==> src/rtl/fetch_pkg.sv <==
// Shared types and constants for the instruction fetch sequencer.
// Optional feature macro used by fetch_sequencer: FETCH_SEQ_PERF_EN.
package fetch_pkg;

    localparam int unsigned WORD_BYTES = 4;
    localparam logic [31:0] RESET_PC_DEFAULT = 32'h0000_0000;

    typedef enum logic [1:0] {
        IDLE  = 2'd0,
        REQ   = 2'd1,
        HOLD  = 2'd2,
        DRAIN = 2'd3
    } fetch_state_t;

endpackage

==> src/rtl/fetch_skid.sv <==
// One-entry instruction/pc buffer that absorbs a response arriving while decode is stalled.
// Clear wins over load, load wins over unload.
module fetch_skid #(
    parameter int ADDR_W = 32
) (
    input  logic              clk,
    input  logic              reset,
    input  logic              load,
    input  logic              unload,
    input  logic              clear,
    input  logic [31:0]       load_instr,
    input  logic [ADDR_W-1:0] load_pc,
    output logic              full,
    output logic [31:0]       instr,
    output logic [ADDR_W-1:0] pc
);

    always_ff @(posedge clk or negedge reset) begin
        if (!reset) begin
            full  <= 1'b0;
            instr <= '0;
            pc    <= '0;
        end else if (clear) begin
            full <= 1'b0;
        end else if (load) begin
            full  <= 1'b1;
            instr <= load_instr;
            pc    <= load_pc;
        end else if (unload) begin
            full <= 1'b0;
        end
    end

endmodule

==> src/rtl/fetch_sequencer.sv <==
// Fetch sequencer: PC, req/ready handshake to instruction memory, jump squash and skid buffer.
// Define FETCH_SEQ_PERF_EN to add the perf_fetch_cnt / perf_bubble_cnt counters.
module fetch_sequencer
    import fetch_pkg::*;
#(
    parameter int                ADDR_W   = 32,
    parameter logic [ADDR_W-1:0] RESET_PC = ADDR_W'(RESET_PC_DEFAULT)
) (
    input  logic              clk,
    input  logic              reset,
    input  logic              jump,
    input  logic [ADDR_W-1:0] jump_target,
    input  logic              stall,
    output logic              imem_req,
    output logic [ADDR_W-1:0] imem_addr,
    input  logic              imem_ready,
    input  logic [31:0]       imem_rdata,
    output logic              if_valid,
    output logic [31:0]       if_instr,
    output logic [ADDR_W-1:0] if_pc,
`ifdef FETCH_SEQ_PERF_EN
    output logic [31:0]       perf_fetch_cnt,
    output logic [31:0]       perf_bubble_cnt,
`endif
    output logic [ADDR_W-1:0] pc
);

    fetch_state_t      state, state_nx;
    logic [ADDR_W-1:0] pc_nx, pc_inc, target, drain_addr;
    logic              consume, drain_ld;
    logic              slot_clr, slot_ld_fresh, slot_ld_skid;
    logic              skid_load, skid_unload, skid_clear, skid_full;
    logic [31:0]       skid_instr;
    logic [ADDR_W-1:0] skid_pc;

    assign target    = {jump_target[ADDR_W-1:2], 2'b00};
    assign pc_inc    = pc + ADDR_W'(WORD_BYTES);
    assign consume   = if_valid & ~stall;
    assign imem_req  = (state == REQ) || (state == DRAIN);
    // pc already holds the redirect target in DRAIN; the abandoned request keeps its own address
    assign imem_addr = (state == DRAIN) ? drain_addr : pc;

    always_comb begin
        state_nx      = state;
        pc_nx         = pc;
        drain_ld      = 1'b0;
        slot_clr      = 1'b0;
        slot_ld_fresh = 1'b0;
        slot_ld_skid  = 1'b0;
        skid_load     = 1'b0;
        skid_unload   = 1'b0;
        skid_clear    = 1'b0;
        case (state)
            IDLE: begin
                state_nx = REQ;
                if (jump) begin
                    pc_nx    = target;
                    slot_clr = 1'b1;
                end
            end
            REQ: begin
                if (jump) begin
                    pc_nx      = target;
                    slot_clr   = 1'b1;
                    skid_clear = 1'b1;
                    drain_ld   = !imem_ready;
                    state_nx   = imem_ready ? REQ : DRAIN;
                end else if (imem_ready) begin
                    pc_nx = pc_inc;
                    if (!if_valid || consume) begin
                        slot_ld_fresh = 1'b1;
                    end else begin
                        skid_load = 1'b1;
                        state_nx  = HOLD;
                    end
                end else if (consume) begin
                    slot_clr = 1'b1;
                end
            end
            HOLD: begin
                if (jump) begin
                    pc_nx      = target;
                    slot_clr   = 1'b1;
                    skid_clear = 1'b1;
                    state_nx   = REQ;
                end else if (consume) begin
                    slot_ld_skid = 1'b1;
                    skid_unload  = 1'b1;
                    state_nx     = REQ;
                end
            end
            DRAIN: begin
                if (jump) begin
                    pc_nx    = target;
                    slot_clr = 1'b1;
                end
                if (imem_ready) state_nx = REQ;
            end
            default: state_nx = IDLE;
        endcase
    end

    always_ff @(posedge clk or negedge reset) begin
        if (!reset) begin
            state      <= IDLE;
            pc         <= RESET_PC;
            drain_addr <= RESET_PC;
            if_valid   <= 1'b0;
            if_instr   <= '0;
            if_pc      <= '0;
        end else begin
            state <= state_nx;
            pc    <= pc_nx;
            if (drain_ld) drain_addr <= pc;
            if (slot_clr) begin
                if_valid <= 1'b0;
            end else if (slot_ld_fresh) begin
                if_valid <= 1'b1;
                if_instr <= imem_rdata;
                if_pc    <= pc;
            end else if (slot_ld_skid) begin
                if_valid <= skid_full;
                if_instr <= skid_instr;
                if_pc    <= skid_pc;
            end
        end
    end

    fetch_skid #(.ADDR_W(ADDR_W)) u_skid (
        .clk        (clk),
        .reset      (reset),
        .load       (skid_load),
        .unload     (skid_unload),
        .clear      (skid_clear),
        .load_instr (imem_rdata),
        .load_pc    (pc),
        .full       (skid_full),
        .instr      (skid_instr),
        .pc         (skid_pc)
    );

`ifdef FETCH_SEQ_PERF_EN
    always_ff @(posedge clk or negedge reset) begin
        if (!reset) begin
            perf_fetch_cnt  <= '0;
            perf_bubble_cnt <= '0;
        end else begin
            if (consume) perf_fetch_cnt <= perf_fetch_cnt + 32'd1;
            if (state != IDLE && !stall && !if_valid) perf_bubble_cnt <= perf_bubble_cnt + 32'd1;
        end
    end
`endif

endmodule

==> config.mk <==
export PLATFORM = ihp-sg13g2
export DESIGN_NAME = fetch_sequencer
export DESIGN_NICKNAME = d
export VERILOG_FILES = /design/src/rtl/fetch_pkg.sv /design/src/rtl/fetch_skid.sv /design/src/rtl/fetch_sequencer.sv
export SDC_FILE = /design/constraint.sdc
export NUM_CORES = 1
export LEC_CHECK = 0
export BUFFER_PORTS_ARGS = -buffer_cell sg13g2_buf_2
export CORE_MARGIN = 20
export CORE_UTILIZATION = 50
export CTS_CLUSTER_DIAMETER = 120
export DETAILED_ROUTE_END_ITERATION = 10
export HOLD_SLACK_MARGIN = 0.08
export PLACE_DENSITY = 0.83
export SLEW_MARGIN = 10
export SYNTH_ARGS = -nofsm -noshare
export SYNTH_HDL_FRONTEND = slang
export SYNTH_SLANG_ARGS = --single-unit
==> constraint.sdc <==
create_clock -name clk -period 1.2 [get_ports clk]
set_input_delay 0.12 -clock clk [delete_from_list [all_inputs] [get_ports clk]]
set_output_delay 0.12 -clock clk [all_outputs]
set_load 0.05 [all_outputs]
; Word-level counts from Yosys, hierarchy flattened
; Index checks and enable logic that the tools add are counted.
[word_totals]
ff_bits = 196
latchBits = 0
ramBits = 0
romBits = 0
in_bits = 69
out_inout_bits = 130
wordCells = 77
mem_count = 0
[op_classes]
n_addsub = 1
mul = 0
div_mod_pow = 0
order_cmp = 0
eq_ne = 8
n_shift = 0
muxes = 41
bitwise = 4
n_reduce_logical = 14
[op_table]
columns = cell, count
row1 = $mux W32, 8
row2 = $pmux W32 S2, 1
row3 = $add A32 B3 Y32 const B, 1
row4 = $mux W1, 23
row5 = $mux W2, 7
row6 = $ne A3 B3 Y1 const B, 3
row7 = $pmux W2 S4, 1
row8 = $reduce_and A2 Y1, 3
row9 = $reduce_bool A3 Y1, 2
row10 = $eq A2 B2 Y1 const B, 2
row11 = $reduce_and A4 Y1, 1
row12 = $not A1 Y1, 3
row13 = $reduce_or A3 Y1, 1
row14 = $eq A2 B1 Y1 const B, 1
row15 = $logic_not A1 Y1, 2
row16 = $logic_not A2 Y1, 1
row17 = $logic_or A1 B1 Y1, 2
row18 = $ne A2 B1 Y1 const B, 1
row19 = $ne A2 B2 Y1 const B, 1
row20 = $pmux W1 S2, 1
row21 = $reduce_bool A2 Y1, 1
row22 = $reduce_or A2 Y1, 1
row23 = $and A1 B1 Y1, 1

; Longest topological paths before layout
; Gate-level depths: netlist of the first run.
[depth]
depth_word = 9
ltp_mapped = 10
ltp_nobuf = 5

; Cells and area by module
; Synthesis of the first run repeated with hierarchy kept, for this count alone.
[unflattened]
hier_cells = 781
area_unflattened_um2 = 16228.6
[by_module_without_submodules]
columns = module, instances, cells_each, area_per_inst_um2, seq_area_each_um2
row1 = fetch_sequencer, 1, 641, 11551.1, 6221.6
row2 = fetch_skid, 1, 140, 4677.5, 3184.3

; Worst setup path before layout of the first run
; No wires, ideal clock.
[synth_timing]
path_kind = register to register
startpoint = register pc[17]
endpoint = register pc[26]
setup_time_ns = 0.122
arrival_ns = 1.294
required_time_ns = 1.078
slack_ns = -0.216
path_stages_with_launch = 10
path_buffers = 4
period_less_slack_ns = 1.416
cell_sequence = dfrbpq_1 > buf_4 > and4_1 > buf_2 > and2_1 > buf_1 > nand3_1 > buf_2 > or4_1 > nand4_1
[synth_between]
elab_chain_cells = 4
[synth_rtl]
columns = item, line_no
row1 = start: declaration, fetch_sequencer.sv:25  ; output logic [ADDR_W-1:0] pc
row2 = start signal: assignment, fetch_sequencer.sv:113  ; pc <= pc_nx;
row3 = $add A32 B3 Y32, fetch_sequencer.sv:37  ; assign pc_inc = pc + ADDR_W'(WORD_BYTES);
row4 = $mux W32, fetch_sequencer.sv:68  ; end else if (imem_ready) begin
row5 = $mux W32, fetch_sequencer.sv:62  ; if (jump) begin
row6 = $pmux W32 S2, fetch_sequencer.sv:53  ; case (state)
; No other way between the ends. The select of a mux whose other input is x is not followed.
; A chain may end at the register's enable or synchronous reset.

; Final worst setup path of the first run
[layout_timing]
startpoint = register state[1]
endpoint = register if_instr[26]
[layout_between]
elab_chain_cells = 5
elab_cells_between_ends = 12
classes_between = eq/ne: 3 / mux: 4 / bitwise: 1 / reduce/logical: 4
[layout_rtl]
columns = item, line_no
row1 = start: declaration, fetch_sequencer.sv:28  ; fetch_state_t state, state_nx;
row2 = start signal: assignment, fetch_sequencer.sv:112  ; state <= state_nx;
row3 = $eq A2 B2 Y1 or $logic_not A2 Y1 (tied branches), fetch_sequencer.sv:53
row4 = $reduce_or A3 Y1 (no source line), -
row5 = $pmux W1 S2, fetch_sequencer.sv:53
row6 = $not A1 Y1 (no source line), -
row7 = $reduce_and A2 Y1 (no source line), -
row8 = end signal: assignment, fetch_sequencer.sv:119  ; if_instr <= imem_rdata;
row9 = end signal: assignment, fetch_sequencer.sv:123  ; if_instr <= skid_instr;
row10 = end: declaration, fetch_sequencer.sv:19  ; output logic [31:0] if_instr,
; Parallel ways exist; a longest one is shown, timed or not.

==> reports/metrics.csv, run 1 <==
stage,metric,value,unit
status,outcome,finished with violations,
status,violations,"max-fanout violations, negative setup slack",
cells_and_area,n_antenna_cell,0,
synth,synth_xor_area_frac,0.0241,
timing,tightest_slew,0.247,ns
global_route,grt_max_degree,17,
power,p_int,16.0,mW
timing,finalCriticalPeriod,1.35,ns
timing,finalHoldViolations,0,
setup_path,worstReg2RegEnd,if_instr[26],
floorplanning,io_pins,199,
cells_and_area,drive_gt1_frac,0.324,
worst_hold_path,hold_depth,6,
global_route,antenna_found_initial,0,
route,first_iter_violations,517,
synth,ys_ff_latch,188,
setup_path,cp_top_family,simple AND/OR/NAND/NOR gates,
route,wl_metal3,15800,um
setup_path,cp_common_cell,buf_1,
floorplanning,fp.dieArea,47100,um^2
cells_and_area,layout.cells.non_filler,1189,
cells_and_area,final_cell_mix,"191 x buf_2, 164 x dfrbpq_1, 122 x mux2_1",
setup_path,cp-end-kind,flop,
cts,clk_path_buf_depth,3,
cells_and_area,design_area,23000,um^2
placed_design,place_area,18300,um^2
cells_and_area,final_common_cell,buf_2,
cells_and_area,fin_nets,1250,
synth,synth_compound_area_frac,0.100,
setup_path,rr_worst_depth,10,
timing,setup_ws,-0.152,ns
worst_hold_path,holdCritStartpoint,imem_ready,
setup_path,r2r_start,state[1],
power,p_per_area,908,nW/um^2
power,p_leak,763,nW
setup_path,critical_path_required,1.44,ns
setup_path,cp_cell_sequence,buf_1 > nand3b_1 > buf_1 > buf_2 > nor2_2 > and2_2 > nand2b_2 > buf_8 > buf_16 > o21ai_1,
global_route,grt-ovfl-total,0,
cts,cts_made_buffers,49,
run,max_cap_violations,0,
route,top_layer,Metal5,
cts,htreeDepth,5,
synth,synthSimpleGateAreaFrac,0.0680,
setup_path,crit_path_max_incr_delay,0.19,ns
power,switching_share,0.235,
setup_path,crit_fanout,8,
route,detail-route-antenna-nets,0,
synth,ys_warn_count,1,
setup_path,rrSetupSlack,-0.15,ns
setup_path,cp-start-kind,flop,
cts,cts.clk_slew.worst_paths,0.03,ns
route,dr.pass1.iters,5,
setup_path,crit_type,flop to flop,
synth,yosysSeqAreaShare,0.589,
power,seqPwrFrac,0.507,
cts,clock_sinks,188,
synth,ys_types,29,
setup_path,arrival,1.59,ns
worst_hold_path,holdPathEnd,pc[5],
worst_hold_path,hold_class,primary input to flop,
synth,synth_top_area_frac,0.589,
route,remaining_drc_errors,0,
power,comb_power_share,0.204,
floorplanning,die_w,217,um
synth,muxShareOfSynthArea,0.144,
timing,setup_violations,179,
floorplanning,core-area,30700,um^2
synth,synthTopCellsByArea,"dfrbpq_1 59%, mux2_1 14%, o21ai_1 5.4%",
setup_path,critPathBufInv,5,
synth,avgSynthCellArea,20.4,um^2
cts,clk_latency,0.37,ns
timing,rsz0062_at_grt,true,
timing,tns,-16.77,ns
power,power.switching,4.90,mW
cells_and_area,nFillCells,1093,
timing,finClkSkew,0.00630,ns
timing,report.final.slew_viol_count,0,
placed_design,placed_cells,1031,
route,wl_metal4,1900,um
timing,period_share,1.13,
global_route,track_usage,0.108,
synth,synthCells,766,
setup_path,cp_slowest_cell,dfrbpq_2,
route,routed_via_density,6.31,
placed_design,place_hpwl,26100,um
route,routedWlPerCell,33.7,um
cells_and_area,fin_util,0.748,
floorplanning,die_h,217,um
setup_path,crit_cells,10,
cts,cts_tree,done,
cells_and_area,syn_to_final_growth,46.8,%
route,drt_wl_total,40100,um
route,wl_metal2,22300,um
synth,synth_top_cell_by_area,dfrbpq_1,
power,power,20.9,mW
timing,relSlewSlack,0.902,
synth,synth-main-ff-cell,dfrbpq_1,
cells_and_area,multi_input_area,5360,um^2
cts,cts_root_buf,buf_8,
synth,synth_comb_area_leader,multiplexers,
global_route,grt_pass1_wl,58500,um
global_route,grt_pass1_vias,7567,
timing,fmax,739,MHz
cells_and_area,ff_latch_area,9250,um^2
placed_design,routabilityCongestion,0.583,
floorplanning,tap_cells,0,
floorplanning,num_rows,46,
placed_design,portBuffers,190,
synth,synthesis.area,15600,um^2
power,pwr-share-clk,0.289,
floorplanning,start_util,0.510,
power,irDropWorstVdd,0.0110,V
timing,drv_fanout,1,
route,vias,7507,
[per-layer routing]
| layer | track usage | vias up |
|---|---|---|
| Metal5 | 0 | - |
| Metal4 | 0.00252 | 3 |
| Metal3 | 0.154 | 266 |
| Metal2 | 0.292 | 3601 |
| Metal1 | - | 3637 |
[final cells by class]
cell class	instances	area share
Timing Repair Buffer	444	0.278
Inverter	68	0.0163
Clock buffer	55	0.0674
Tie cell	6	0.00189
Sequential cell	188	0.403
Multi-Input combinational cell	424	0.233
Clock inverter	4	0.000947
[cell usage after synthesis (5+ instances only)]
cell and instances:
dfrbpq_1 188, nor2_1 5, buf_2 18, nand3_1 11
buf_8 5, a22oi_1 65, and2_1 7, nand4_1 20
nor2b_1 5, nand2b_1 8, xor2_1 17, buf_1 53
xnor2_1 9, mux2_1 124, inv_1 68, buf_4 9
nand2_1 36, o21ai_1 93, nor3_1 5
[worst min-delay path, delay by kind of cell]
kind / cells / cell delay [ns]
XOR/XNOR: 1 / 0.08
buffers and inverters: 2 / 0.19
AND/OR/NAND/NOR: 2 / 0.13
AO/OA/AOI/OAI: 1 / 0.06
[per-stage QoR]
step / hold WS (ns) / setup WS, ns
final: 0.236 / -0.152
after global routing: 0.243 / -0.243
after CTS: 0.188 / -0.139
after detailed placement: 0.284 / -0.0451
after global placement: 0.273 / -0.0270
after floorplan: 0.216 / -0.0947
[power groups by stage]
stage	Sequential, mW	Combinational, mW	Clock, mW
2_1_floorplan	11.4	1.53	0
3_3_place_gp	10.5	3.41	0
3_5_place_dp	10.6	3.47	0
4_1_cts	10.5	4.05	5.99
5_1_grt	10.7	4.48	6.34
6_report	10.6	4.25	6.03
[cells by family (layout without fill, tap and decap cells)]
kind of cell / count (synthesis) / in the layout
flops: 188 / 188
compound gates: 160 / 160
buf+inv: 153 / 571
mux: 124 / 124
simple gates: 114 / 114
xor+xnor: 26 / 26
other cells: 1 / 6
[state kept, by name, summed over array words and instances, names as in the netlist]
signal        cells
drain_addr       30
if_instr         32
state             2
u_skid.full       1
pc               30
u_skid.instr     32
if_valid          1
if_pc            30
u_skid.pc        30
[how the worst max path moves through the flow]
stage	slack [ns]	start	end
5_1_grt	-0.24	state[1]	pc[11]
2_1_floorplan	-0.09	pc[6]	pc[23]
6_report	-0.15	state[1]	if_instr[26]
4_1_cts	-0.14	state[0]	imem_addr[31]
3_5_place_dp	-0.05	imem_ready	pc[26]
3_3_place_gp	-0.03	state[1]	pc[26]
[timing repair]
item,CTS,global route
resized for setup,140,68
hold buffers,66,0
setup buffers,21,17
pin swaps,19,18
endpoints found under the hold margin,99,0
endpoints found under the setup margin,123,210
Power figures use the tool's default switching activity.
==> run 2, diff against run 1 <==
--- a/config.mk
+++ b/config.mk
@@ -6,12 +6,14 @@
 export NUM_CORES = 1
 export LEC_CHECK = 0
 export BUFFER_PORTS_ARGS = -buffer_cell sg13g2_buf_2
+export CORE_ASPECT_RATIO = 0.5
 export CORE_MARGIN = 20
 export CORE_UTILIZATION = 50
 export CTS_CLUSTER_DIAMETER = 120
 export DETAILED_ROUTE_END_ITERATION = 10
 export HOLD_SLACK_MARGIN = 0.08
 export PLACE_DENSITY = 0.83
+export SETUP_SLACK_MARGIN = 0.5
 export SLEW_MARGIN = 10
 export SYNTH_ARGS = -nofsm -noshare
 export SYNTH_HDL_FRONTEND = slang
==> reports/metrics.csv, run 2 (same netlist as run 1, synthesis figures left out) <==
stage,metric,value,unit
status,outcome,finished with violations,
status,violations,"max-fanout violations, negative setup slack",
timing,finClkSkew,0.00866,ns
run,max_cap_violations,0,
cts,htreeDepth,5,
worst_hold_path,hold_class,primary input to async pin,
timing,relSlewSlack,0.875,
placed_design,place_hpwl,26300,um
power,p_per_area,888,nW/um^2
route,routedWlPerCell,49.9,um
route,dr.pass1.iters,4,
timing,hold_ws,0.116,ns
timing,setup_violations,203,
global_route,grt-ovfl-total,0,
timing,finalHoldViolations,0,
power,comb_power_share,0.240,
cts,cts_root_buf,buf_8,
cells_and_area,nFillCells,648,
cells_and_area,fin_nets,1311,
route,remaining_drc_errors,0,
floorplanning,fp.dieArea,47900,um^2
route,vias,9637,
floorplanning,io_pins,199,
global_route,antenna_found_initial,0,
setup_path,cp_cell_sequence,buf_8 > nand3b_1 > buf_4 > buf_2 > nor3_2 > buf_8 > nand4_1 > xnor2_1 > o21ai_1,
timing,tightest_slew,0.313,ns
floorplanning,die_h,165,um
placed_design,routabilityCongestion,0.496,
power,seqPwrFrac,0.478,
power,p_int,16.7,mW
timing,setup_ws,-0.455,ns
global_route,grt_pass1_wl,74900,um
timing,drv_fanout,1,
setup_path,cp-start-kind,flop,
cells_and_area,drive_gt1_frac,0.393,
global_route,track_usage,0.139,
setup_path,crit_path_max_incr_delay,0.22,ns
power,pwr-share-clk,0.282,
cells_and_area,largestRegisters,"if_instr x32, u_skid.instr x32",
global_route,grt_max_degree,17,
placed_design,dp_slack,-0.0588,ns
cts,clk_path_buf_depth,3,
cells_and_area,layout.cells.non_filler,1248,
floorplanning,num_rows,32,
cts,clk_latency,0.38,ns
cells_and_area,final_common_cell,buf_8,
timing,finalCriticalPeriod,1.65,ns
power,irDropWorstVdd,0.0115,V
placed_design,portBuffers,190,
timing,rsz0062_at_grt,true,
floorplanning,tap_cells,0,
power,power.switching,5.95,mW
setup_path,critical_path_required,1.43,ns
timing,report.final.slew_viol_count,0,
floorplanning,start_util,0.518,
power,switching_share,0.263,
timing,period_share,1.38,
cts,cts_made_buffers,49,
power,p_leak,692,nW
route,drt_wl_total,62200,um
cells_and_area,n_antenna_cell,0,
cts,cts_tree,done,
route,detail-route-antenna-nets,0,
route,first_iter_violations,1167,
global_route,grt_pass1_vias,8815,
setup_path,arrival,1.89,ns
cts,cts.clk_slew.worst_paths,0.03,ns
cells_and_area,syn_to_final_growth,63.0,%
cts,clock_sinks,188,
floorplanning,die_w,290,um
placed_design,placed_cells,1030,
setup_path,crit_type,flop to flop,
setup_path,cp-end-kind,flop,
route,routed_via_density,7.72,
floorplanning,core-area,30200,um^2
cells_and_area,final_cell_mix,"170 x buf_8, 138 x buf_2, 135 x dfrbpq_1",
setup_path,crit_fanout,8,
timing,fmax,604,MHz
setup_path,cp_common_cell,buf_8,
setup_path,cp_slowest_cell,nand4_1,
-- run 2: cell types whose count changed in the layout (fill, tap and decap cells not counted), sizes merged --
cell | before | now
dlygate4sd3 | 66 | 64
buf | 433 | 494
-- run 2: area by class of cell --
type	instances	area, um^2	share of cell area
clock inverter	4	21.8	0.000854
tie	6	43.5	0.00171
multi-input combinational	424	5450	0.213
sequential	188	9310	0.365
inverter	68	376	0.0147
clock buffer	53	1530	0.0601
timing repair buffer	505	8780	0.344
-- run 2: final timing paths --
kind                                  end    startpoint  cells past startpoint  slack (ns)
min reg2reg                  if_instr[17]  if_instr[17]                      2        0.30
max                                pc[25]      state[1]                      9       -0.45
max reg2reg                        pc[25]      state[1]                      9       -0.45
min in group clk                 state[1]    imem_ready                      5        0.20
min                           u_skid.full         reset                      2        0.12
max in group asynchronous  drain_addr[24]         reset                      3        0.64
-- run 2: what timing repair did --
item / CTS / global route
gates resized for setup: 305 / 159
pin swaps: 31 / 36
hold buffers: 64 / 0
setup buffers: 60 / 37
endpoints found under the setup margin: 312 / 312
hold endpoints to repair: 97 / 0
-- run 2: metal layers --
layer / up-vias / routed length (um) / GRT usage
Metal2: 4821 / 29700 / 0.383
Metal1: 3759 / - / -
Metal4: 18 / 9270 / 0.0266
Metal5: - / 89 / 0
Metal3: 1039 / 23200 / 0.177
-- run 2: power groups by stage --
stage	clock network [mW]	logic (mW)	registers [mW]
after detailed placement	0	3.53	10.6
after floorplan	0	1.67	11.4
after CTS	6.01	4.57	10.6
after global routing	6.57	5.60	10.9
final	6.38	5.44	10.8
after global placement	0	3.45	10.6
-- run 2: worst max-delay path: cells and delay by family (launching register included) --
kind	cells	cell delay, ns
AND/OR/NAND/NOR	3	0.54
buffers and inverters	4	0.44
flip-flops	1	0.20
XOR/XNOR	1	0.19
AO/OA/AOI/OAI	1	0.14
-- run 2: per-stage QoR --
stage / util / instance area, um^2 / TNS [ns] / power, mW
after detailed placement: 0.606 / 18300 / -0.930 / 14.1
after CTS: 0.792 / 23900 / -7.93 / 21.1
after global routing: 0.845 / 25500 / -56.83 / 23.0
after floorplan: - / 16700 / -2.45 / 13.1
final: 0.845 / 25500 / -53.61 / 22.7
after global placement: 0.606 / 18300 / 0 / 14.0
==> run 3, diff against run 2 <==
--- a/config.mk
+++ b/config.mk
@@ -7,12 +7,11 @@
 export LEC_CHECK = 0
 export BUFFER_PORTS_ARGS = -buffer_cell sg13g2_buf_2
 export CORE_ASPECT_RATIO = 0.5
-export CORE_MARGIN = 20
-export CORE_UTILIZATION = 50
+export CORE_UTILIZATION = 40
 export CTS_CLUSTER_DIAMETER = 120
 export DETAILED_ROUTE_END_ITERATION = 10
 export HOLD_SLACK_MARGIN = 0.08
-export PLACE_DENSITY = 0.83
+export PLACE_DENSITY = 0.69
 export SETUP_SLACK_MARGIN = 0.5
 export SLEW_MARGIN = 10
 export SYNTH_ARGS = -nofsm -noshare
==> reports/metrics.csv, run 3 (same netlist as run 1, synthesis figures left out) <==
stage,metric,value,unit
power,pwr-share-clk,0.337,
timing,rsz0062_at_grt,true,
route,wl_metal2,29300,um
timing,finClkSkew,0.0117,ns
cells_and_area,final_cell_mix,"187 x buf_8, 157 x buf_1, 103 x buf_16",
cells_and_area,multi_input_area,5450,um^2
setup_path,rrSetupSlack,-0.23,ns
setup_path,crit_type,flop to flop,
cells_and_area,layout.cells.non_filler,1300,
cells_and_area,design_area,27400,um^2
floorplanning,start_util,0.412,
floorplanning,die_h,175,um
floorplanning,num_rows,36,
route,remaining_drc_errors,0,
cells_and_area,largestRegisters,"if_instr x32, u_skid.instr x32",
timing,tns,-15.93,ns
timing,setup_violations,211,
route,drt_wl_total,55700,um
floorplanning,fp.dieArea,55000,um^2
route,wl_metal3,19400,um
cts,cts.clk_slew.worst_paths,0.03,ns
power,power.switching,6.02,mW
cts,clk_latency,0.30,ns
timing,finalHoldViolations,0,
power,comb_power_share,0.232,
floorplanning,core-area,38000,um^2
run,max_cap_violations,0,
cells_and_area,n_antenna_cell,0,
route,first_iter_violations,1010,
cells_and_area,drive_gt1_frac,0.420,
timing,fmax,701,MHz
power,irDropWorstVdd,0.0138,V
timing,setup_ws,-0.227,ns
power,p_per_area,921,nW/um^2
setup_path,arrival,1.59,ns
timing,relSlewSlack,0.893,
global_route,grt_max_degree,17,
global_route,track_usage,0.110,
route,dr.pass1.iters,5,
setup_path,critical_path_required,1.36,ns
setup_path,cp-start-kind,flop,
status,outcome,finished with violations,
global_route,grt_pass1_vias,8387,
timing,finalCriticalPeriod,1.43,ns
timing,report.final.slew_viol_count,0,
route,detail-route-antenna-nets,0,
timing,tightest_slew,0.269,ns
cells_and_area,nFillCells,1229,
cts,clock_sinks,188,
cts,clk_path_buf_depth,3,
power,p_leak,1100,nW
power,seqPwrFrac,0.431,
placed_design,placed_cells,1028,
placed_design,portBuffers,190,
cells_and_area,ff_latch_area,9380,um^2
floorplanning,tap_cells,0,
route,routedWlPerCell,42.9,um
cts,htreeDepth,5,
route,routed_via_density,7.08,
power,switching_share,0.238,
placed_design,place_hpwl,25900,um
timing,drv_fanout,1,
timing,period_share,1.19,
cts,cts_made_buffers,49,
worst_hold_path,hold_class,primary input to flop,
power,power,25.3,mW
setup_path,cp-end-kind,flop,
floorplanning,io_pins,199,
global_route,antenna_found_initial,0,
cts,cts_root_buf,buf_16,
cells_and_area,syn_to_final_growth,75.4,%
route,wl_metal4,6800,um
global_route,grt-ovfl-total,0,
global_route,grt_pass1_wl,69000,um
floorplanning,die_w,315,um
cells_and_area,final_common_cell,buf_8,
placed_design,routabilityCongestion,0.467,
power,p_int,19.3,mW
status,violations,"max-fanout violations, negative setup slack",
cells_and_area,fin_nets,1364,
cts,cts_tree,done,
setup_path,crit_fanout,7,
route,vias,9209,
placed_design,place_area,18300,um^2
[run 3: changes by cell type in the layout (fill, tap and decap cells not counted), moves of 2 or more]
| cell | before | now |
|---|---|---|
| dlygate4sd3_1 | 64 | 62 |
| buf_8 | 170 | 187 |
| and4_1 | 3 | 1 |
| buf_2 | 138 | 98 |
| buf_16 | 69 | 103 |
| dfrbpq_2 | 53 | 94 |
| dfrbpq_1 | 135 | 94 |
| and4_2 | 1 | 3 |
| buf_1 | 113 | 157 |
[run 3: power by group through the flow]
stage / clock (mW) / combinational (mW) / sequential, mW
after CTS: 8.29 / 5.06 / 10.7
after floorplan: 0 / 1.67 / 11.4
after global placement: 0 / 3.46 / 10.6
after detailed placement: 0 / 3.51 / 10.6
final: 8.52 / 5.86 / 10.9
after global routing: 8.78 / 6.08 / 11.0
[run 3: final timing paths]
path / from / end / cells after the start
setup / recovery: state[0] / pc[15] / 8
hold / removal: imem_ready / state[1] / 3
setup reg to reg: state[0] / pc[15] / 8
hold reg to reg: if_instr[4] / if_instr[4] / 2
max in group asynchronous: reset / if_instr[17] / 4
min in group asynchronous: reset / drain_addr[31] / 2
[run 3: through the flow]
| stage | utilization | setup slack [ns] | hold WS (ns) |
|---|---|---|---|
| finish | 0.722 | -0.227 | 0.117 |
| CTS | 0.675 | -0.0421 | 0.0937 |
| global placement | 0.482 | -0.0178 | 0.274 |
| floorplan | - | -0.0944 | 0.216 |
| global route | 0.722 | -0.334 | 0.100 |
| detailed placement | 0.482 | -0.0423 | 0.281 |
[run 3: worst max-delay path, stage by stage, from the launching register on]
cell and delay [ns]:
dfrbpq_2 0.21, nand3b_1 0.16, buf_8 0.13, nor3_2 0.14
buf_2 0.13, buf_8 0.08, nand4_1 0.17, xor2_1 0.16
o21ai_1 0.11
[run 3: metal layers]
layer,share of wire,up-vias,track usage
Metal1,-,3873,-
Metal5,0.0023,-,0
Metal3,0.35,780,0.137
Metal4,0.12,20,0.00747
Metal2,0.53,4536,0.313
[run 3: cell type report]
class	instances	share of cell area
tie	6	0.00159
inverter	68	0.0138
timing repair buffer	558	0.362
sequential	188	0.342
clock buffer	52	0.0818
multi-input combinational	424	0.199
clock inverter	4	0.000793
[run 3: repair_timing]
item                                   CTS  global route
setup endpoints to repair              312           328
endpoints found under the hold margin   94             0
pin swaps                               46            44
hold buffers                            62             0
setup buffers                           80            74
gates resized for setup                471           141
